[config.mk]
export PLATFORM = asap7
export DESIGN_NAME = regfile_wb_arbiter
export DESIGN_NICKNAME = d
export VERILOG_FILES = /design/src/rtl/regfile_wb_arbiter.sv
export SDC_FILE = /design/constraint.sdc
export NUM_CORES = 1
export LEC_CHECK = 0
export BUFFER_PORTS_ARGS = -buffer_cell BUFx2_ASAP7_75t_R
export CAP_MARGIN = 0
export CORE_ASPECT_RATIO = 0.6
export CORE_UTILIZATION = 38
export CORNER = BC
export DETAILED_ROUTE_END_ITERATION = 8
export PLACE_DENSITY = 0.65
export SYNTH_ARGS = -nofsm -noshare
export SYNTH_HDL_FRONTEND = slang
export SYNTH_SLANG_ARGS = --single-unit
[constraint.sdc]
# times in ps, capacitances in fF
create_clock -name clk -period 460 [get_ports clk]
set_input_delay 138 -clock clk [delete_from_list [all_inputs] [get_ports clk]]
set_output_delay 138 -clock clk [all_outputs]
set_load 1 [all_outputs]
[src/rtl/regfile_wb_arbiter.sv]
// Register file write-port arbiter for the ALU and load writeback paths, with a
// busy scoreboard that lets decode detect RAW and WAW hazards on in-flight destinations.
module regfile_wb_arbiter #(
    parameter int XLEN  = 32,
    parameter int NREGS = 32,
    localparam int PW   = $clog2(NREGS)
) (
    input  logic            clk,
    input  logic            rst_n,

    input  logic            alu_valid,
    output logic            alu_ready,
    input  logic [PW-1:0]   alu_rd,
    input  logic [XLEN-1:0] alu_data,

    input  logic            mem_valid,
    output logic            mem_ready,
    input  logic [PW-1:0]   mem_rd,
    input  logic [XLEN-1:0] mem_data,

    input  logic            issue_valid,
    input  logic [PW-1:0]   issue_rd,
    output logic            issue_ready,
    input  logic [PW-1:0]   rs1_ptr,
    input  logic [PW-1:0]   rs2_ptr,
    output logic            rs1_busy,
    output logic            rs2_busy,

    output logic            rf_write_en,
    output logic [PW-1:0]   rf_write_ptr,
    output logic [XLEN-1:0] rf_write_data
);

    typedef enum logic {
        GRANT_ALU = 1'b0,
        GRANT_MEM = 1'b1
    } grant_e;

    grant_e            last_grant_q, last_grant_d;
    logic              wr_en_q, wr_en_d;
    logic [PW-1:0]     wr_ptr_q, wr_ptr_d;
    logic [XLEN-1:0]   wr_data_q, wr_data_d;
    logic [NREGS-1:0]  busy_q, busy_d;

    logic              alu_xfer, mem_xfer, xfer;
    logic [PW-1:0]     xfer_rd;
    logic [XLEN-1:0]   xfer_data;
    logic              issue_set;

    // Both contending: the requester that did not win last time goes next.
    // NOTE: every always_comb output gets a default first so no latch is inferred.
    always_comb begin
        alu_ready = 1'b0;
        mem_ready = 1'b0;
        if (alu_valid && mem_valid) begin
            if (last_grant_q == GRANT_MEM) alu_ready = 1'b1;
            else                           mem_ready = 1'b1;
        end else begin
            alu_ready = alu_valid;
            mem_ready = mem_valid;
        end
    end

    assign alu_xfer  = alu_valid && alu_ready;
    assign mem_xfer  = mem_valid && mem_ready;
    assign xfer      = alu_xfer || mem_xfer;
    assign xfer_rd   = mem_xfer ? mem_rd   : alu_rd;
    assign xfer_data = mem_xfer ? mem_data : alu_data;

    always_comb begin
        last_grant_d = last_grant_q;
        if (alu_xfer)      last_grant_d = GRANT_ALU;
        else if (mem_xfer) last_grant_d = GRANT_MEM;
    end

    // x0 transfers complete the handshake but never raise the write enable.
    always_comb begin
        wr_en_d   = 1'b0;
        wr_ptr_d  = wr_ptr_q;
        wr_data_d = wr_data_q;
        if (xfer) begin
            wr_en_d   = (xfer_rd != '0);
            wr_ptr_d  = xfer_rd;
            wr_data_d = xfer_data;
        end
    end

    // Clear on the edge the register file captures the value; set for new issues.
    // issue_ready guarantees the set and clear never hit the same bit.
    assign issue_ready = !busy_q[issue_rd];
    assign issue_set   = issue_valid && issue_ready && (issue_rd != '0);

    always_comb begin
        busy_d = busy_q;
        if (wr_en_q)   busy_d[wr_ptr_q] = 1'b0;
        if (issue_set) busy_d[issue_rd] = 1'b1;
        busy_d[0] = 1'b0;
    end

    assign rs1_busy = (rs1_ptr != '0) && busy_q[rs1_ptr];
    assign rs2_busy = (rs2_ptr != '0) && busy_q[rs2_ptr];

    // NOTE: sequential state uses non-blocking assignments so every flop samples pre-edge values.
    always_ff @(posedge clk) begin
        if (!rst_n) begin
            last_grant_q <= GRANT_MEM;
            wr_en_q      <= 1'b0;
            wr_ptr_q     <= '0;
            wr_data_q    <= '0;
            busy_q       <= '0;
        end else begin
            last_grant_q <= last_grant_d;
            wr_en_q      <= wr_en_d;
            wr_ptr_q     <= wr_ptr_d;
            wr_data_q    <= wr_data_d;
            busy_q       <= busy_d;
        end
    end

    assign rf_write_en   = wr_en_q;
    assign rf_write_ptr  = wr_ptr_q;
    assign rf_write_data = wr_data_q;

endmodule

[asap7_excerpts/config.mk]
# Excerpt of asap7/config.mk
# The design's config.mk overrides what is set with ?=.
export DONT_USE_CELLS          = *x1p*_ASAP7* *xp*_ASAP7*
export DONT_USE_CELLS          += SDF* ICG*
export IO_PLACER_H             ?= M4
export IO_PLACER_V             ?= M5
export MIN_ROUTING_LAYER       ?= M2
export MIN_CLK_ROUTING_LAYER   ?= M4
export MAX_ROUTING_LAYER       ?= M7
[asap7_excerpts/tech.lef]
# Excerpt of asap7/lef/asap7_tech_1x_201209.lef
LAYER M2
  TYPE ROUTING ;
  DIRECTION HORIZONTAL ;
  WIDTH 0.018 ;
  PITCH 0.045 0.036 ;
END M2
LAYER M3
  TYPE ROUTING ;
  DIRECTION VERTICAL ;
  PITCH 0.036 ;
  WIDTH 0.018 ;
END M3
LAYER M4
  TYPE ROUTING ;
  DIRECTION HORIZONTAL ;
  PITCH 0.048 ;
  WIDTH 0.024 ;
END M4
LAYER M5
  TYPE ROUTING ;
  DIRECTION VERTICAL ;
  PITCH 0.048 ;
  WIDTH 0.024 ;
END M5
LAYER M6
  TYPE ROUTING ;
  DIRECTION HORIZONTAL ;
  PITCH 0.064 ;
  WIDTH 0.032 ;
END M6
LAYER M7
  TYPE ROUTING ;
  DIRECTION VERTICAL ;
  PITCH 0.064 ;
  WIDTH 0.032 ;
  TYPE ROUTING ;
  DIRECTION VERTICAL ;
END M7
# Excerpt of asap7/lef/asap7sc7p5t_28_R_1x_220121a.lef
SITE asap7sc7p5t
  CLASS CORE ;
  SIZE 0.054 BY 0.270 ;
END asap7sc7p5t
[asap7_excerpts/setRC.tcl]
# Excerpt of asap7/setRC.tcl
# Resistance in kohm and capacitance in fF, per um of wire. Final timing uses extracted values instead.
set_layer_rc -layer M2 -resistance 4.62311E-02 -capacitance 1.84542E-01
set_layer_rc -layer M3 -resistance 3.63251E-02 -capacitance 1.53955E-01
set_layer_rc -layer M4 -resistance 2.03083E-02 -capacitance 1.89434E-01
set_layer_rc -layer M5 -resistance 1.93005E-02 -capacitance 1.71593E-01
set_layer_rc -layer M6 -resistance 1.18619E-02 -capacitance 1.76146E-01
set_layer_rc -layer M7 -resistance 1.25311E-02 -capacitance 1.47030E-01
set_wire_rc -signal -resistance 3.23151E-02 -capacitance 1.73323E-01
set_wire_rc -clock -resistance 5.13971E-02 -capacitance 1.44549E-01
[asap7_excerpts/cells.lib]
/* Parts of the Liberty data used for synthesis and timing (excerpt, values as in the source). It
   holds, for a selection of cell families, the type with the most instances after synthesis. Some
   cells of the worst setup path after synthesis are included. Some of that path's arcs have their
   delay table, with only the index points near the path's slews and loads. Where several tables fit
   an arc's edges, the slowest sets its delay; tables that set no delay on this path are left out.
   Further tables are examples, with their first few index points only. All files have the units and
   conditions of the first. Everything else is left out. */
/* asap7/lib/NLDM/asap7sc7p5t_AO_RVT_FF_nldm_211120.lib.gz */
library (asap7sc7p5t_AO_RVT_FF_nldm_211120) {
  delay_model : table_lookup;
  capacitive_load_unit (1,ff);
  leakage_power_unit : "1pW";
  time_unit : "1ps";
  voltage_unit : "1V";
  input_threshold_pct_fall : 50;
  input_threshold_pct_rise : 50;
  nom_temperature : 0;
  nom_voltage : 0.77;
  output_threshold_pct_fall : 50;
  output_threshold_pct_rise : 50;
  slew_lower_threshold_pct_fall : 10;
  slew_lower_threshold_pct_rise : 10;
  slew_upper_threshold_pct_fall : 90;
  slew_upper_threshold_pct_rise : 90;
  operating_conditions (PVT_0P77V_0C) {
    process : 1;
    temperature : 0;
    voltage : 0.77;
  }
  lu_table_template (delay_template_7x7_x1) {
    variable_1 : input_net_transition;
    variable_2 : total_output_net_capacitance;
  }
  cell (AOI221x1_ASAP7_75t_R) {
    area : 0.20412;
    pin (Y) {
      direction : output;
      function : "(!A1 * !B1 * !C) + (!A1 * !B2 * !C) + (!A2 * !B1 * !C) + (!A2 * !B2 * !C)";
      timing () {
        related_pin : "C";
        timing_sense : negative_unate;
        timing_type : combinational;
        when : "(A1 * !A2 * B1 * !B2)";
        cell_rise (delay_template_7x7_x1) {
          index_1 ("10, 20");
          index_2 ("2.88, 5.76");
          values ( \
            "18.7567, 29.6248", \
            "21.6599, 32.5438" \
          );
        }
      }
    }
    pin (A1) {
      direction : input;
      capacitance : 0.975663;
    }
    pin (A2) {
      direction : input;
      capacitance : 0.929709;
    }
    pin (B1) {
      direction : input;
      capacitance : 0.978058;
    }
    pin (B2) {
      direction : input;
      capacitance : 0.937198;
    }
    pin (C) {
      direction : input;
      capacitance : 0.953341;
    }
  }
}
/* asap7/lib/NLDM/asap7sc7p5t_INVBUF_RVT_FF_nldm_220122.lib.gz */
library (asap7sc7p5t_INVBUF_RVT_FF_nldm_211120) {
  cell (INVx1_ASAP7_75t_R) {
    area : 0.04374;
    leakage_power () {
      value : 32.6162;
    }
    pin (Y) {
      direction : output;
      function : "!A";
    }
    pin (A) {
      direction : input;
      capacitance : 0.683716;
    }
  }
}
/* asap7/lib/NLDM/asap7sc7p5t_OA_RVT_FF_nldm_211120.lib.gz */
library (asap7sc7p5t_OA_RVT_FF_nldm_211120) {
  lu_table_template (delay_template_7x7_x1) {
    variable_1 : input_net_transition;
    variable_2 : total_output_net_capacitance;
  }
  power_lut_template (power_template_7x7_x1) {
    variable_1 : input_transition_time;
    variable_2 : total_output_net_capacitance;
  }
  cell (OA211x2_ASAP7_75t_R) {
    area : 0.11664;
    leakage_power () {
      value : 109.87;
    }
    pin (Y) {
      direction : output;
      function : "(A1 * B * C) + (A2 * B * C)";
      timing () {
        related_pin : "A1";
        timing_sense : positive_unate;
        timing_type : combinational;
        cell_fall (delay_template_7x7_x1) {
          index_1 ("5, 10");
          index_2 ("1.44, 2.88, 5.76");
          values ( \
            "22.3442, 25.1284, 29.6738", \
            "23.382, 26.1797, 30.7215" \
          );
        }
      }
      internal_power () {
        related_pin : "C";
        when : "(!A1 * A2 * B)";
        rise_power (power_template_7x7_x1) {
          index_1 ("5, 10, 20");
          index_2 ("1.44, 2.88, 5.76");
          values ( \
            "0.241871, 0.248194, 0.257926", \
            "0.239628, 0.245737, 0.255553", \
            "0.236844, 0.242005, 0.245015" \
          );
        }
      }
    }
    pin (A1) {
      direction : input;
      capacitance : 0.541166;
    }
    pin (A2) {
      direction : input;
      capacitance : 0.570419;
    }
    pin (B) {
      direction : input;
      capacitance : 0.437017;
    }
    pin (C) {
      direction : input;
      capacitance : 0.447261;
    }
  }
}
/* asap7/lib/NLDM/asap7sc7p5t_SIMPLE_RVT_FF_nldm_211120.lib.gz */
library (asap7sc7p5t_SIMPLE_RVT_FF_nldm_250407) {
  lu_table_template (delay_template_7x7) {
    variable_1 : input_net_transition;
    variable_2 : total_output_net_capacitance;
  }
  cell (AND2x2_ASAP7_75t_R) {
    area : 0.08748;
    cell_leakage_power : 91.3895;
    leakage_power () {
      value : 91.3895;
    }
    pin (Y) {
      direction : output;
      function : "(A * B)";
      timing () {
        related_pin : "A";
        timing_sense : positive_unate;
        timing_type : combinational;
        cell_rise (delay_template_7x7) {
          index_1 ("5, 10, 20");
          index_2 ("1.44, 2.88");
          values ( \
            "14.6598, 17.17", \
            "15.6383, 18.1461", \
            "17.3846, 19.9057" \
          );
        }
      }
    }
    pin (A) {
      direction : input;
      capacitance : 0.565527;
    }
    pin (B) {
      direction : input;
      capacitance : 0.577011;
    }
  }
  cell (OR4x1_ASAP7_75t_R) {
    area : 0.10206;
    pin (Y) {
      direction : output;
      function : "(A) + (B) + (C) + (D)";
      timing () {
        related_pin : "D";
        timing_sense : positive_unate;
        timing_type : combinational;
        cell_fall (delay_template_7x7) {
          index_1 ("5, 10, 20");
          index_2 ("0.72, 1.44");
          values ( \
            "25.4774, 28.3551", \
            "26.2724, 29.148", \
            "27.7786, 30.6621" \
          );
        }
      }
    }
    pin (A) {
      direction : input;
      capacitance : 0.65693;
    }
    pin (B) {
      direction : input;
      capacitance : 0.613645;
    }
    pin (C) {
      direction : input;
      capacitance : 0.612334;
    }
    pin (D) {
      direction : input;
      capacitance : 0.630443;
    }
  }
}
# Word level (Yosys, flattened, before mapping)

Index checks and enable logic that the tools add are counted.

$lt $le $gt $ge: 6
Multiplexer cells: 20
Bitwise gates (word level): 3
Reduce and logical (&&, ||, !) cells: 17

Operators by type and width:

| kind                                                 | number |
|---|---|
| two-way mux 32 bit                                   | 3 |
| bitwise AND 32 bit                                   | 1 |
| inverter 32 bit                                      | 1 |
| bitwise OR 32 bit                                    | 1 |
| < comparator 5 x 6 -> 1 bit (second input constant)  | 4 |
| nonzero test 5 bit                                   | 4 |
| binary-select mux 1 bit (select 5 bit)               | 3 |
| two-way mux 1 bit                                    | 11 |
| demux 1 bit (select 5 bit)                           | 2 |
| >= comparator 5 x 1 -> 1 bit (second input constant) | 2 |
| logical AND 1 bit                                    | 9 |
| two-way mux 5 bit                                    | 1 |
| AND reduction 2 bit                                  | 1 |
| nonzero test 2 bit                                   | 1 |
| logical NOT 1 bit                                    | 1 |
| logical OR 1 bit                                     | 1 |

Register bits after elaboration: 71
Output and inout port bits: 43
Logic and storage cells: 52

# Longest topological paths before layout

Depth after elaboration: 9
Gate-level depth with buffers: 9

# Worst setup path before layout

Ideal clock, no wire load.

Kind: input -> output
From: input issue_rd[1]
To: output issue_ready
Arrival: 288.6 ps
Required time: 322.0 ps
Slack: 33.4 ps
Stages on the path: 8
Buffers on the path: 3
Path through: BUFx12f BUFx12f OA211x2 OA211x2 OR4x1 AOI221x1 BUFx6f AND2x2

Longest elaborated chain between the ends: 3

RTL lines:

| what                                    | line | text |
|---|---|---|
| start, declared                         | 22   | `input logic [PW-1:0] issue_rd,` |
| binary-select mux 1 bit (select 5 bit)  | 90   | `assign issue_ready = !busy_q[issue_rd];` |
| two-way mux 1 bit (implied by the code) | 90   |  |
| logical NOT 1 bit                       | 90   |  |
| end, declared                           | 23   | `output logic issue_ready,` |

Every way passes these cells. The select of a mux whose other input is x is not followed.

# Worst setup path in the final report

Ends and elaborated chain as after synthesis.

# Use of the excerpt's cells after synthesis

Instances and area:

| cell             | number | total area (µm²) |
|---|---|---|
| OA211x2          | 90     | 10.498 |
| AND2x2           | 87     | 7.611 |
| INVx1            | 82     | 3.587 |
| OR4x1            | 3      | 0.306 |
| AOI221x1         | 1      | 0.204 |
| other types (19) | 328    | 44.207 |
| total            | 591    | 66.412 |

# Cell delays on the worst setup path before layout

Ideal clock, no wire load.

Kind: input -> output
Arrival at the input port: 138.0 ps

Arcs:

| cell     | timing arc | edge in and out | input transition (ps) | fanout | load capacitance (fF) | cell delay (ps) |
|---|---|---|---|---|---|---|
| BUFx12f  | A to Y     | fall to fall    | 0.0                   | 10     | 11.42                 | 12.4 |
| BUFx12f  | A to Y     | fall to fall    | 9.3                   | 10     | 6.79                  | 13.9 |
| OA211x2  | A2 to Y    | fall to fall    | 7.0                   | 1      | 0.54                  | 21.0 |
| OA211x2  | A1 to Y    | fall to fall    | 9.0                   | 1      | 0.63                  | 21.6 |
| OR4x1    | D to Y     | fall to fall    | 9.2                   | 1      | 0.95                  | 27.1 |
| AOI221x1 | C to Y     | fall to rise    | 11.1                  | 4      | 3.17                  | 20.2 |
| BUFx6f   | A to Y     | rise to rise    | 34.6                  | 10     | 5.73                  | 19.6 |
| AND2x2   | A to Y     | rise to rise    | 9.9                   | 1      | 1.00                  | 14.9 |

Arrival: 288.6 ps
Required time: 322.0 ps
Slack: 33.4 ps

==> flow_metrics.env <==
export IMPL_cp_required_ps=322
export IMPL_drive_above_1_share_pct=51.0
export IMPL_regToRegEndpoint="busy_q[30]$_SDFF_PN0_"
export IMPL_synth_main_ff_cell="DFFHQNx1"
export IMPL_routed_via_density=7.52
export IMPL_r2r_slack_ps=198
export IMPL_hold_buffers=0
export IMPL_ys_warn_count=1
export IMPL_syn_to_final_growth_pct=18.5
export IMPL_synth_top_cells_by_area="DFFHQNx1 31%, OA211x2 16%, AND2x2 11%, OR3x1 8.8%, NAND2x1 5.9%"
export IMPL_hold_viol=0
export IMPL_core_um2=170
export IMPL_dieWidth_um=19.1
export IMPL_antenna_left=0
export IMPL_wl_per_cell_um=2.25
export IMPL_cts_tree="done"
export IMPL_async_flop_share_pct=0
export IMPL_drc=0
export IMPL_num_vias=5926
export IMPL_first_pass_iters=4
export IMPL_routabilityCongestion=0.601
export IMPL_io_buffers=136
export IMPL_power_frac_seq_pct=40.3
export IMPL_switching_share_pct=28.5
export IMPL_insertedDiodeCount=0
export IMPL_clockBufferDepth=2
export IMPL_p_total_uw=617
export IMPL_dieHeight_um=12.2
export IMPL_postCtsSetupRepairBufs=0
export IMPL_cts_buffers=9
export IMPL_layout_nets=803
export IMPL_fin_crit_ps=447
export IMPL_grt_max_degree=78
export IMPL_drt_iter0_drc=245
export IMPL_p_leak_uw=0.0551
export IMPL_cts_root_buf="BUFx4"
export IMPL_tns_ps=0
export IMPL_drv_slew=0
export IMPL_drv_cap=0
export IMPL_ys_seq_area_share_pct=30.7
export IMPL_die_area_um2=233
export IMPL_hold_path_class="flop to flop"
export IMPL_fmax_mhz=2240
export IMPL_dp_slack_ps=16.8
export IMPL_outcome="finished, final reports clean"
export IMPL_synth_seq_cells=70
export IMPL_design_area_um2=78.7
export IMPL_whs_ps=49.8
export IMPL_clkLatencyLatePin_ps=49
export IMPL_grt_pass1_wl_um=2730
export IMPL_cts_resized=0
export IMPL_slew_headroom_pct=42.4
export IMPL_place_hpwl_um=1400
export IMPL_yosys_cell_types_count=24
export IMPL_fin_ws_ps=12.6
export IMPL_crit_fanout=22
export IMPL_worstSetupPathType="input pin to output pin"
export IMPL_hold_end="busy_q[16]$_SDFF_PN0_"
export IMPL_yosys_area_top_type="DFFHQNx1"
export IMPL_finalWirelength_um=1780
export IMPL_cts_num_sinks=70
export IMPL_syn_avg_cell_area_um2=0.112
export IMPL_p_int_uw=442
export IMPL_finalSetupViolations=0
export IMPL_p_switching_uw=176
export IMPL_p_comb_share_pct=24.2
export IMPL_start_kind="input pin"
export IMPL_p_per_area_nw_per_um2=7850
export IMPL_h_tree_depth=3
export IMPL_worstPathArrival_ps=309
export IMPL_worst_slew_pin_slew_ps=184
export IMPL_rsz0062_at_grt="false"
export IMPL_whs_path_depth=2
export IMPL_ff2ff_path_depth=8
export IMPL_start_util_pct=39.1
export IMPL_placed_cell_area_um2=76.1
export IMPL_grt_overflow=0
export IMPL_fin_crit_sh_pct=97.3
export IMPL_peakVddDrop_mv=2.51
export IMPL_fin_skew_ps=3.19
export IMPL_grtUsageTotal_pct=9.25
export IMPL_n_fill_cell=893
export IMPL_clockPowerShare_pct=35.5
export IMPL_path_clk_slew_ps=20
export IMPL_synthesis_nets=685
export IMPL_hp_start="busy_q[16]$_SDFF_PN0_"
export IMPL_crit_path_end_kind="output pin"
export IMPL_row_count=37
export IMPL_grt_pass1_vias=5514
export IMPL_synthCells=591
export IMPL_rr_startpoint="busy_q[19]$_SDFF_PN0_"
export IMPL_syn_area_um2=66.4
export IMPL_io_pins=137
export IMPL_yosys_area_top_type_share_pct=30.7
registers in the layout, summed over array words and instances (netlist names):
register       cells
rf_write_en        1
rf_write_data     32
busy_q            31
rf_write_ptr       5
last_grant_q       1
power by group through the flow:
stage                     clock network, uW  logic (uW)  registers, uW
after floorplan                           0         109            257
after global placement                    0         148            258
after CTS                               220         149            249
after global routing                    227         157            250
after detailed placement                  0         149            258
final                                   219         149            249
layout by cell type (no fill, tap or decap), drive strengths merged:
cell type,Yosys,layout
AND2,87,87
AND3,30,30
AND4,6,6
AND5,4,4
AO21,14,14
AO22,4,4
AO32,9,9
AOI21,10,10
AOI221,1,1
BUF,38,157
CKINVDC,0,1
DFFHQN,70,70
INV,82,85
NAND2,45,45
NOR2,5,5
OA21,18,18
OA211,90,90
OAI21,1,1
OR2,7,7
OR3,67,67
OR4,3,3
critical path, cell delays in order:
cell and delay [ps]:
BUFx2 33, BUFx3 34, NAND2x1 8, OA211x2 26
AO21x1 17, AOI21x1 15, AND2x2 18, BUFx2 13
metal layers:
metal  global-route usage, %  wire length (um)
M2                      21.9               689
M3                      15.7               737
M4                      4.90               247
M5                      3.17                99
M6                         0                 1
M7                         0                 0
stage by stage:
stage | utilization (%) | instances
finish | 46.3 | 788
global route | 46.3 | 788
CTS | 46.3 | 788
detailed placement | 44.8 | 772
global placement | 44.8 | 772
floorplan | - | 591
cell usage after synthesis, types with 2 or more instances:
cell       n
AND4x1     5
INVx1     82
OR3x1     67
OR2x2      7
BUFx6f     2
NAND2x1   45
OA21x2    18
NOR2x1     5
AND2x2    87
AO22x1     4
AND5x1     4
BUFx2     33
DFFHQNx1  70
AO21x1    14
AO32x1     9
OR4x1      3
AND3x1    30
AOI21x1   10
OA211x2   90
BUFx12f    2
worst max-delay path by stage:
stage,startpoint,end,slack [ps],depth (start not counted)
after floorplan,issue_rd[1],issue_ready,33,8
after global placement,issue_rd[1],issue_ready,19,8
after detailed placement,issue_rd[1],issue_ready,17,8
after CTS,issue_rd[1],issue_ready,17,8
after global routing,issue_rd[1],issue_ready,8,8
final,issue_rd[1],issue_ready,13,8
cells by family after synthesis:
kind of cell	count (synthesis)	share of synthesized area [%]
buffers and inverters	120	10.4
DFF	70	30.7
AOI/OAI and AO/OA	147	25.0
and+or+nand+nor	254	33.9
cell type report:
type | count | area [um^2] | share of cell area (%)
tap | 74 | 2.16 | 2.74
multi-input combinational | 401 | 39.1 | 49.7
inverter | 82 | 3.59 | 4.56
sequential | 70 | 20.4 | 25.9
clock inverter | 4 | 0.700 | 0.889
timing repair buffer | 145 | 10.8 | 13.7
clock buffer | 12 | 1.91 | 2.43
Power figures use the tool's default switching activity.
